File: config.mk
export PLATFORM = asap7
export DESIGN_NAME = rx_inverse_2x2
export DESIGN_NICKNAME = d
export VERILOG_FILES = /design/src/rtl/rx_inv_pkg.sv /design/src/rtl/rx_inv_divider.sv /design/src/rtl/rx_inverse_2x2.sv
export SDC_FILE = /design/constraint.sdc
export NUM_CORES = 2
export LEC_CHECK = 0
export ABC_AREA = 1
export BUFFER_PORTS_ARGS = -buffer_cell BUFx2_ASAP7_75t_R
export CAP_MARGIN = 20
export CORE_MARGIN = 1
export CORE_UTILIZATION = 50
export CORNER = WC
export CTS_CLUSTER_DIAMETER = 20
export DETAILED_ROUTE_END_ITERATION = 8
export GPL_ROUTABILITY_DRIVEN = 0
export PLACE_DENSITY = 0.71
export SYNTH_ARGS = -nofsm -noshare
export SYNTH_HDL_FRONTEND = slang
export SYNTH_SLANG_ARGS = --single-unit
File: constraint.sdc
# times in ps, capacitances in fF
create_clock -name I_sys_clk -period 1400 [get_ports I_sys_clk]
set_clock_uncertainty 15 [all_clocks]
set_input_delay 70 -clock I_sys_clk [delete_from_list [all_inputs] [get_ports I_sys_clk]]
set_output_delay 70 -clock I_sys_clk [all_outputs]
set_load 1 [all_outputs]
File: src/rtl/rx_inv_pkg.sv
// Shared types and width helpers for the 2x2 receive-covariance inverse.
package rx_inv_pkg;

   typedef enum logic [2:0] {
      IDLE = 3'd0,
      MUL  = 3'd1,
      DET  = 3'd2,
      DIV  = 3'd3,
      DONE = 3'd4
   } rx_inv_state_t;

   // Element being divided, in output order b11, b12, b21, b22.
   typedef logic [1:0] rx_inv_elem_t;

   localparam rx_inv_elem_t ELEM_B11 = 2'd0;
   localparam rx_inv_elem_t ELEM_B12 = 2'd1;
   localparam rx_inv_elem_t ELEM_B21 = 2'd2;
   localparam rx_inv_elem_t ELEM_B22 = 2'd3;

   // Determinant of two IN_W x IN_W products needs one extra bit for the difference.
   function automatic int det_w(input int in_w);
      return 2 * in_w + 1;
   endfunction

   // Numerator magnitude (IN_W+1 bits, covers +2^(IN_W-1)) shifted up by FRAC_W.
   function automatic int div_w(input int in_w, input int frac_w);
      return in_w + 1 + frac_w;
   endfunction

   // Symmetric saturation magnitude for an out_w-bit signed result.
   function automatic int sat_limit(input int out_w);
      return (1 << (out_w - 1)) - 1;
   endfunction

endpackage

File: src/rtl/rx_inv_divider.sv
// Serial restoring unsigned divider: one quotient bit per cycle, MSB first.
// done rises DIV_W cycles after the start cycle and stays high until the next start.
module rx_inv_divider #(
   parameter int DIV_W = 25,
   parameter int DVS_W = 32
) (
   input  logic             clk_sys,
   input  logic             rst_b,
   input  logic             start,
   input  logic [DIV_W-1:0] dividend,
   input  logic [DVS_W-1:0] divisor,
   output logic [DIV_W-1:0] quotient,
   output logic             done
);

   localparam int CNT_W = $clog2(DIV_W + 1);

   // Remainder carries one spare bit so the shifted value never overflows.
   logic [DVS_W:0]   rem_q;
   logic [DIV_W-1:0] quo_q;
   logic [DVS_W-1:0] dvs_q;
   logic [CNT_W-1:0] cnt_q;
   logic             loaded_q;

   logic [DVS_W+1:0] shifted;
   logic [DVS_W+1:0] trial;

   // Shift in the next dividend bit and try subtracting the divisor.
   always_comb begin
      shifted = {rem_q, quo_q[DIV_W-1]};
      trial   = shifted - {2'b00, dvs_q};
   end

   // Load on start, then one restoring step per cycle until the down-counter expires.
   always_ff @(posedge clk_sys or negedge rst_b) begin
      if (!rst_b) begin
         rem_q    <= '0;
         quo_q    <= '0;
         dvs_q    <= '0;
         cnt_q    <= '0;
         loaded_q <= 1'b0;
      end else if (start) begin
         rem_q    <= '0;
         quo_q    <= dividend;
         dvs_q    <= divisor;
         cnt_q    <= CNT_W'(DIV_W);
         loaded_q <= 1'b1;
      end else if (cnt_q != '0) begin
         if (!trial[DVS_W+1]) begin
            rem_q <= trial[DVS_W:0];
            quo_q <= {quo_q[DIV_W-2:0], 1'b1};
         end else begin
            rem_q <= shifted[DVS_W:0];
            quo_q <= {quo_q[DIV_W-2:0], 1'b0};
         end
         cnt_q <= cnt_q - 1'b1;
      end
   end

   assign quotient = quo_q;
   assign done     = loaded_q && (cnt_q == '0);

endmodule

File: src/rtl/rx_inverse_2x2.sv
// Fixed-point inverse of a held 2x2 covariance matrix: adj(Rx)/det(Rx).
// One shared serial divider is reused for all four elements.
// Optional macro RX_INV_SAT_FLAG_EN adds O_sat, flagging any clamped element.
//
// state | meaning
// ------+--------------------------------------------------------------
// IDLE  | waiting for a rising edge of I_rx_valid; inputs captured on it
// MUL   | form p0 = a11*a22 and p1 = a12*a21
// DET   | form det = p0 - p1; zero det skips straight to DONE
// DIV   | per element: start, DIV_W divider steps, store signed/clamped
// DONE  | publish results with a one-cycle O_inv_valid
module rx_inverse_2x2
   import rx_inv_pkg::*;
#(
   parameter int IN_W   = 16,
   parameter int FRAC_W = 8,
   parameter int OUT_W  = 16
) (
   input  logic                   I_sys_clk,
   input  logic                   I_sys_rstn,
   input  logic signed [IN_W-1:0] I_a11,
   input  logic signed [IN_W-1:0] I_a12,
   input  logic signed [IN_W-1:0] I_a21,
   input  logic signed [IN_W-1:0] I_a22,
   input  logic                   I_rx_valid,
   output logic [OUT_W-1:0]       O_b11,
   output logic [OUT_W-1:0]       O_b12,
   output logic [OUT_W-1:0]       O_b21,
   output logic [OUT_W-1:0]       O_b22,
   output logic                   O_inv_valid,
   output logic                   O_singular,
`ifdef RX_INV_SAT_FLAG_EN
   output logic                   O_sat,
`endif
   output logic                   O_busy
);

   localparam int DET_W   = det_w(IN_W);
   localparam int DIV_W   = div_w(IN_W, FRAC_W);
   localparam int DVS_W   = DET_W - 1;
   localparam int NUM_W   = IN_W + 1;
   localparam int PRD_W   = 2 * IN_W;
   localparam int SAT_LIM = sat_limit(OUT_W);

   rx_inv_state_t           state_q;
   rx_inv_elem_t            elem_q;
   logic                    div_iter_q;
   logic                    rx_valid_q;
   logic                    singular_q;
   logic signed [IN_W-1:0]  a11_q, a12_q, a21_q, a22_q;
   logic signed [PRD_W-1:0] p0_q, p1_q;
   logic signed [DET_W-1:0] det_q;
   logic [OUT_W-1:0]        res_q [4];
`ifdef RX_INV_SAT_FLAG_EN
   logic                    sat_acc_q;
`endif

   logic signed [DET_W-1:0] det_next;
   logic signed [NUM_W-1:0] num;
   logic [NUM_W-1:0]        num_mag;
   logic [DVS_W-1:0]        det_mag;
   logic [DIV_W-1:0]        dividend;
   logic [DIV_W-1:0]        quotient;
   logic                    div_start;
   logic                    div_done;
   logic                    clamp;
   logic                    elem_neg;
   logic [OUT_W-1:0]        mag;
   logic [OUT_W-1:0]        elem_val;

   // Determinant from the registered products, widened before subtracting.
   always_comb begin
      det_next = DET_W'(p0_q) - DET_W'(p1_q);
   end

   // Adjugate numerator for the current element; widened first so -(-2^(IN_W-1)) stays positive.
   always_comb begin
      num = NUM_W'(a22_q);
      case (elem_q)
         ELEM_B11: num = NUM_W'(a22_q);
         ELEM_B12: num = -NUM_W'(a12_q);
         ELEM_B21: num = -NUM_W'(a21_q);
         ELEM_B22: num = NUM_W'(a11_q);
         default:  num = NUM_W'(a22_q);
      endcase
   end

   // Magnitude-domain division operands, then sign restore and symmetric clamp of the quotient.
   always_comb begin
      num_mag   = num[NUM_W-1] ? -num : num;
      det_mag   = det_q[DET_W-1] ? DVS_W'(-det_q) : DVS_W'(det_q);
      dividend  = {num_mag, {FRAC_W{1'b0}}};
      div_start = (state_q == DIV) && !div_iter_q;
      clamp     = quotient > DIV_W'(SAT_LIM);
      mag       = clamp ? OUT_W'(SAT_LIM) : quotient[OUT_W-1:0];
      elem_neg  = (num[NUM_W-1] ^ det_q[DET_W-1]) && (quotient != '0);
      elem_val  = elem_neg ? -mag : mag;
   end

   rx_inv_divider #(
      .DIV_W (DIV_W),
      .DVS_W (DVS_W)
   ) u_div (
      .clk_sys  (I_sys_clk),
      .rst_b    (I_sys_rstn),
      .start    (div_start),
      .dividend (dividend),
      .divisor  (det_mag),
      .quotient (quotient),
      .done     (div_done)
   );

   // Sequencer with all datapath and output registers; busy covers capture through the valid cycle.
   always_ff @(posedge I_sys_clk or negedge I_sys_rstn) begin
      if (!I_sys_rstn) begin
         state_q     <= IDLE;
         elem_q      <= ELEM_B11;
         div_iter_q  <= 1'b0;
         rx_valid_q  <= 1'b0;
         singular_q  <= 1'b0;
         a11_q       <= '0;
         a12_q       <= '0;
         a21_q       <= '0;
         a22_q       <= '0;
         p0_q        <= '0;
         p1_q        <= '0;
         det_q       <= '0;
         for (int i = 0; i < 4; i++) res_q[i] <= '0;
         O_b11       <= '0;
         O_b12       <= '0;
         O_b21       <= '0;
         O_b22       <= '0;
         O_inv_valid <= 1'b0;
         O_singular  <= 1'b0;
         O_busy      <= 1'b0;
`ifdef RX_INV_SAT_FLAG_EN
         sat_acc_q   <= 1'b0;
         O_sat       <= 1'b0;
`endif
      end else begin
         rx_valid_q  <= I_rx_valid;
         O_inv_valid <= 1'b0;
         unique case (state_q)
            IDLE: begin
               if (I_rx_valid && !rx_valid_q) begin
                  a11_q     <= I_a11;
                  a12_q     <= I_a12;
                  a21_q     <= I_a21;
                  a22_q     <= I_a22;
                  O_busy    <= 1'b1;
                  state_q   <= MUL;
`ifdef RX_INV_SAT_FLAG_EN
                  sat_acc_q <= 1'b0;
`endif
               end else begin
                  O_busy <= 1'b0;
               end
            end
            MUL: begin
               p0_q    <= PRD_W'(a11_q) * PRD_W'(a22_q);
               p1_q    <= PRD_W'(a12_q) * PRD_W'(a21_q);
               state_q <= DET;
            end
            DET: begin
               det_q      <= det_next;
               elem_q     <= ELEM_B11;
               div_iter_q <= 1'b0;
               singular_q <= (det_next == '0);
               state_q    <= (det_next == '0) ? DONE : DIV;
            end
            DIV: begin
               if (!div_iter_q) begin
                  div_iter_q <= 1'b1;
               end else if (div_done) begin
                  res_q[elem_q] <= elem_val;
                  div_iter_q    <= 1'b0;
`ifdef RX_INV_SAT_FLAG_EN
                  sat_acc_q     <= sat_acc_q | clamp;
`endif
                  if (elem_q == ELEM_B22) begin
                     state_q <= DONE;
                  end else begin
                     elem_q <= elem_q + 1'b1;
                  end
               end
            end
            DONE: begin
               O_b11       <= singular_q ? '0 : res_q[0];
               O_b12       <= singular_q ? '0 : res_q[1];
               O_b21       <= singular_q ? '0 : res_q[2];
               O_b22       <= singular_q ? '0 : res_q[3];
               O_singular  <= singular_q;
               O_inv_valid <= 1'b1;
`ifdef RX_INV_SAT_FLAG_EN
               O_sat       <= singular_q ? 1'b0 : sat_acc_q;
`endif
               state_q     <= IDLE;
            end
            default: state_q <= IDLE;
         endcase
      end
   end

endmodule

Word level (Yosys, flattened, before mapping)
Index checks and enable logic that the tools add are counted.

storage, ports and cells
  output and inout port bits = 67
  logic and storage cells = 110
  input port bits = 67
  register bits = 396

cells by class
  equal/unequal tests = 12
  multiplexer cells = 35
  order comparisons = 3
  add/sub/neg operators = 9
  bitwise gates (word level) = 2
  reduce and logical (&&, ||, !) cells = 19
  multipliers = 2

operators with widths
  operator              number
  $mux 16               7
  $mux 33               3
  $pmux 17 s4           1
  $bwmux 64             1
  $mul 16x16->32        2
  $mux 25               2
  $neg 16->17           2
  $sub 34x32->34        1
  $logic_not 33->1      1
  $sub 32x32->33        1
  $demux 16 s2          1
  $mux 32               1
  $neg 32->32           1
  $gt 25x15->1 const B  1
  $reduce_bool 25->1    1
  $mux 17               1
  $neg 17->17           1
  $neg 16->16           1
  $mux 3                5
  $pmux 3 s4            1
  $mux 5                2
  $ne 2x2->1 const B    4
  $reduce_and 4->1      2
  $eq 3x2->1 const B    2
  other kinds (24)      37

Depth between registers and ports, before layout
  depth after elaboration = 6
  mapped depth = 31
  gate-level depth less buffers = 31

Cells and area by module
From an unflattened synthesis, not the netlist that was laid out.

second synthesis, totals
  cell total of the unflattened synthesis = 5407
  area total of the unflattened synthesis = 646.390 um^2

by module, submodules not included
  module          times used  seq. area each (um^2)  cells each  area each (um^2)
  rx_inverse_2x2  1           113.724                4516        530.056
  rx_inv_divider  1           36.392                 891         116.334

Least setup slack after synthesis
No wires, ideal clock.

  path type = reg-to-reg
  start point = reg a12_q[15]
  end point = reg p1_q[31]
  required time = 1346.5 ps
  buffers on the path = 2
  arrival time = 1336.4 ps
  slack = 10.1 ps
  cell stages (with the launch flop) = 26
  period minus slack after synthesis = 1389.9 ps
  cell sequence = DFFASRHQNx1 > BUFx2 > BUFx2 > NOR2x1 > AO21x1 > INVx1 > AO21x1 > XOR2x2 > AND2x2 > AO21x1 > INVx1 > AO21x1 > FAx1 > FAx1 > FAx1 > INVx1 > FAx1 > XOR2x2 > AND2x2 > AND2x2 > AO221x1 > AO21x1 > INVx1 > NOR3x1 > NOR2x1 > OAI21x1

on the way
  word-level cells in the longest chain between the ends = 1

RTL lines
  item                    RTL line               text
  start, declared         rx_inverse_2x2.sv:50   logic signed [IN_W-1:0] a11_q, a12_q, a21_q, a22_q;
  start signal, assigned  rx_inverse_2x2.sv:147  a12_q <= I_a12;
  $mul 16x16->32          rx_inverse_2x2.sv:161  p1_q <= PRD_W'(a12_q) * PRD_W'(a21_q);
  end signal, assigned    rx_inverse_2x2.sv:161
  end, declared           rx_inverse_2x2.sv:51   logic signed [PRD_W-1:0] p0_q, p1_q;

No other way between the ends.
A chain may end at the register's enable or synchronous reset.

Final worst setup path
  start point = reg a22_q[11]
  end point = reg p0_q[28]

on the way
  word-level cells in the longest chain between the ends = 1

RTL lines
  item                    RTL line               text
  start, declared         rx_inverse_2x2.sv:50
  start signal, assigned  rx_inverse_2x2.sv:149  a22_q <= I_a22;
  $mul 16x16->32          rx_inverse_2x2.sv:160  p0_q <= PRD_W'(a11_q) * PRD_W'(a22_q);
  end signal, assigned    rx_inverse_2x2.sv:160
  end, declared           rx_inverse_2x2.sv:51

No other way between the ends.

==> results.toml <==
[synthesis]
netlist-cell-type-count = 44
most_numerous_cell_in_the_yosys_netlist = "INVx1_ASAP7_75t_R"
postSynth.topFlopCell = "DFFASRHQNx1_ASAP7_75t_R"
synthesis.area_um2 = 625
synth_top_area_cell = "DFFASRHQNx1_ASAP7_75t_R"
synth_seq_cells = 396
synth_sequential_area_ratio = 0.240
synthesis.area_per_instance_um2 = 0.120
biggest_area_contributors_in_the_synthesized_netlist = "DFFASRHQNx1_ASAP7_75t_R (24%), FAx1_ASAP7_75t_R (15%), NOR2x1_ASAP7_75t_R (13%)"
post_synth_most_frequent_cells = "INVx1_ASAP7_75t_R (1185), NOR2x1_ASAP7_75t_R (907), FAx1_ASAP7_75t_R (473), DFFASRHQNx1_ASAP7_75t_R (396), AO21x1_ASAP7_75t_R (371)"
synthesis.instances = 5202
yosys_warnings = 1
share_of_async_settable_or_async_resettable_flops_after_synthesis = 1.00
synth.top_cell.area_share = 0.240

[timing]
timing_max_transition_violations_final = 0
totalNegativeSetupSlack_ps = 0
timing.final.hold_violations = 0
finalWorstPathRequiredPeriod_ps = 1364
timing.fmax_ghz = 0.733
setup-violations-final = 0
worst_slew_margin_rel = 0.0849
timing_worst_slew_pin_value_ps = 293
grt_setup_unrepaired = "true"
fin_crit_sh = 0.974

[critical_path]
cp_num_cells = 25
worst_path_dominant_cell_family = "adder cells"
worstSetupStartpointType = "register"
timing.critical_path.arrival_ps = 1479
ff_to_ff_path_depth = 25
crit_slowest_cell = "DFFASRHQNx1_ASAP7_75t_R"
cp_max_fo = 9
timing.critical_path.to_type = "register"
classification_of_the_worst_setup_path = "reg2reg"
timing.critical_path.slowest_cell_delay_ps = 152
critical_path_buf_inv_count = 6
cp_data_required_time_ps = 1515

[route]
drt_first_iter_violations = 1073
drc_violations_left = 0
vias_per_cell = 6.83
route.detailed.wl_per_inst_um = 2.04
total_number_of_vias = 42800
total_wire_length_after_detailed_routing_mm = 12.8
dr.pass1.iters = 4
postRouteAntennaNets = 0

[finish]
ratio_of_cells_with_drive_above_1_in_the_final_layout = 0.241
diode_insertion_count_for_antenna_repair = 0
area_growth_pct = 9.83
final_nets = 6467
utilization = 0.554
fill_cells = 6357
number_of_standard_cells_in_the_final_layout_excluding_fillers = 6269

[die]
std_cell_rows = 130
die_height_um = 37.3
floorplan.core_area_mm2 = 0.00124
num_io_pins = 134
dieWidth_um = 37.3
start_util = 0.505
die_area_mm2 = 0.00139

[cts]
cts-htree-levels = 1
cts_tree = "built"
clkTransAtPathRegs_ps = 25
number_of_buffers_added_by_the_clock_tree_synthesis_step = 25
cts_buffer_depth = 3
ctsRootBufferMaster = "BUFx8_ASAP7_75t_R"
cts.sinks = 396
clkLatencyLatePin_ps = 152

[placed_design]
numPortBuffers = 133
placedCellCount = 5953
dp_hpwl_mm = 10.3

[min_path]
worstHoldPathType = "in2async"

[flow_run]
maxCapViolations = 0

[run_status]
outcome = "completed"

[global_routing]
grt_first_pass_wirelength_mm = 20.5
vias_in_the_first_global_route = 39200
gr-usage-all-layers = 0.112
grt_remaining_overflow = 0
grt_max_degree = 90
-- tightest hold or removal path: stages --
cell,delay [ps]
BUFx2_ASAP7_75t_R,19
BUFx2_ASAP7_75t_R,24
BUFx8_ASAP7_75t_R,36
BUFx6f_ASAP7_75t_R,65
-- flip-flops by register name, indices dropped and copies added (netlist names), 5 cells and up --
signal	cells
a11_q	16
O_b22	16
p0_q	32
a22_q	16
O_b11	16
u_div.quotient	25
p1_q	32
a21_q	16
O_b12	16
u_div.cnt_q	5
u_div.rem_q	33
det_q	33
O_b21	16
a12_q	16
res_q	64
u_div.dvs_q	32
-- placed cells by master (no fill, tap or decap), drive strengths merged, types with 9 or more instances in the layout --
cell type  Yosys  final
MAJ           27     27
NAND3         10     10
AO22          68     68
OR2           16     16
OAI21        167    167
AND4           9      9
XOR2         297    297
TIEHI          1    396
AND2         293    293
DFFASRHQN    396    396
NAND2        172    172
AO21         371    371
OAI22         32     32
AOI21        134    134
AO32          13     13
AO221         22     22
OR4           18     18
XNOR2        126    126
OR3           42     42
NOR3           9      9
OA21          34     34
AOI22         17     17
NOR2         913    913
FA           473    473
AND3          91     91
INV         1187   1194
BUF          245    581
-- worst paths after layout --
path                                         end  slack, ps             startpoint
max in group asynchronous  a21_q[14]$_DFFE_PN0P_       1128             I_sys_rstn
min reg2reg                 O_b21[0]$_DFFE_PN0P_         60  res_q[16]$_DFFE_PN0P_
max                         p0_q[28]$_DFFE_PN0P_         36  a22_q[11]$_DFFE_PN0P_
min in group I_sys_clk     a11_q[14]$_DFFE_PN0P_         15              I_a11[14]
min                         O_b11[2]$_DFFE_PN0P_          5             I_sys_rstn
max reg2reg                 p0_q[28]$_DFFE_PN0P_         36  a22_q[11]$_DFFE_PN0P_
-- final cells by class --
class | count | area, um^2 | area share
inverters | 1187 | 52.1 | 0.0759
clock buffers | 33 | 8.53 | 0.0124
tie cells | 396 | 17.3 | 0.0253
well taps | 326 | 9.51 | 0.0139
multi-input cells | 3373 | 404 | 0.589
clock inverters | 10 | 1.81 | 0.00264
flip-flops and latches | 396 | 150 | 0.219
repair buffers | 548 | 42.9 | 0.0626
-- stage by stage --
| step | hold WS [ps] | worst slack, ps | area [um^2] |
|---|---|---|---|
| after floorplan | 26.8 | 10.1 | 642 |
| after global placement | 64.6 | 3.44 | 654 |
| after detailed placement | 66.0 | -10.4 | 654 |
| after CTS | 7.23 | 7.44 | 679 |
| after global routing | 9.90 | -11.2 | 686 |
| final | 5.08 | 36.3 | 686 |
-- routing by layer --
layer	track usage	wire length, um
M3	0.230	6480
M2	0.283	4680
M6	0	3
M5	0.0109	188
M7	0	0
M4	0.0192	1460
-- cells by family (layout without fill, tap and decap cells) --
family	after synthesis	in the layout	share of synthesized area
other cells	1	396	0.0000700
xor+xnor	423	423	0.109
compound gates	873	873	0.150
buf+inv	1432	1778	0.113
fa+ha+maj	500	500	0.160
simple gates	1577	1577	0.227
flops	396	396	0.240
-- what timing repair did --
| action | in CTS | in global routing |
|---|---|---|
| setup buffers | 1 | 71 |
| pin swaps | 1 | 26 |
| setup endpoints to repair | 2 | 13 |
| endpoints found under the hold margin | 132 | 0 |
| hold buffers | 199 | 0 |
Power is not shown: default switching activity piles up to over one toggle a cycle in this logic, so the estimate is an artifact.
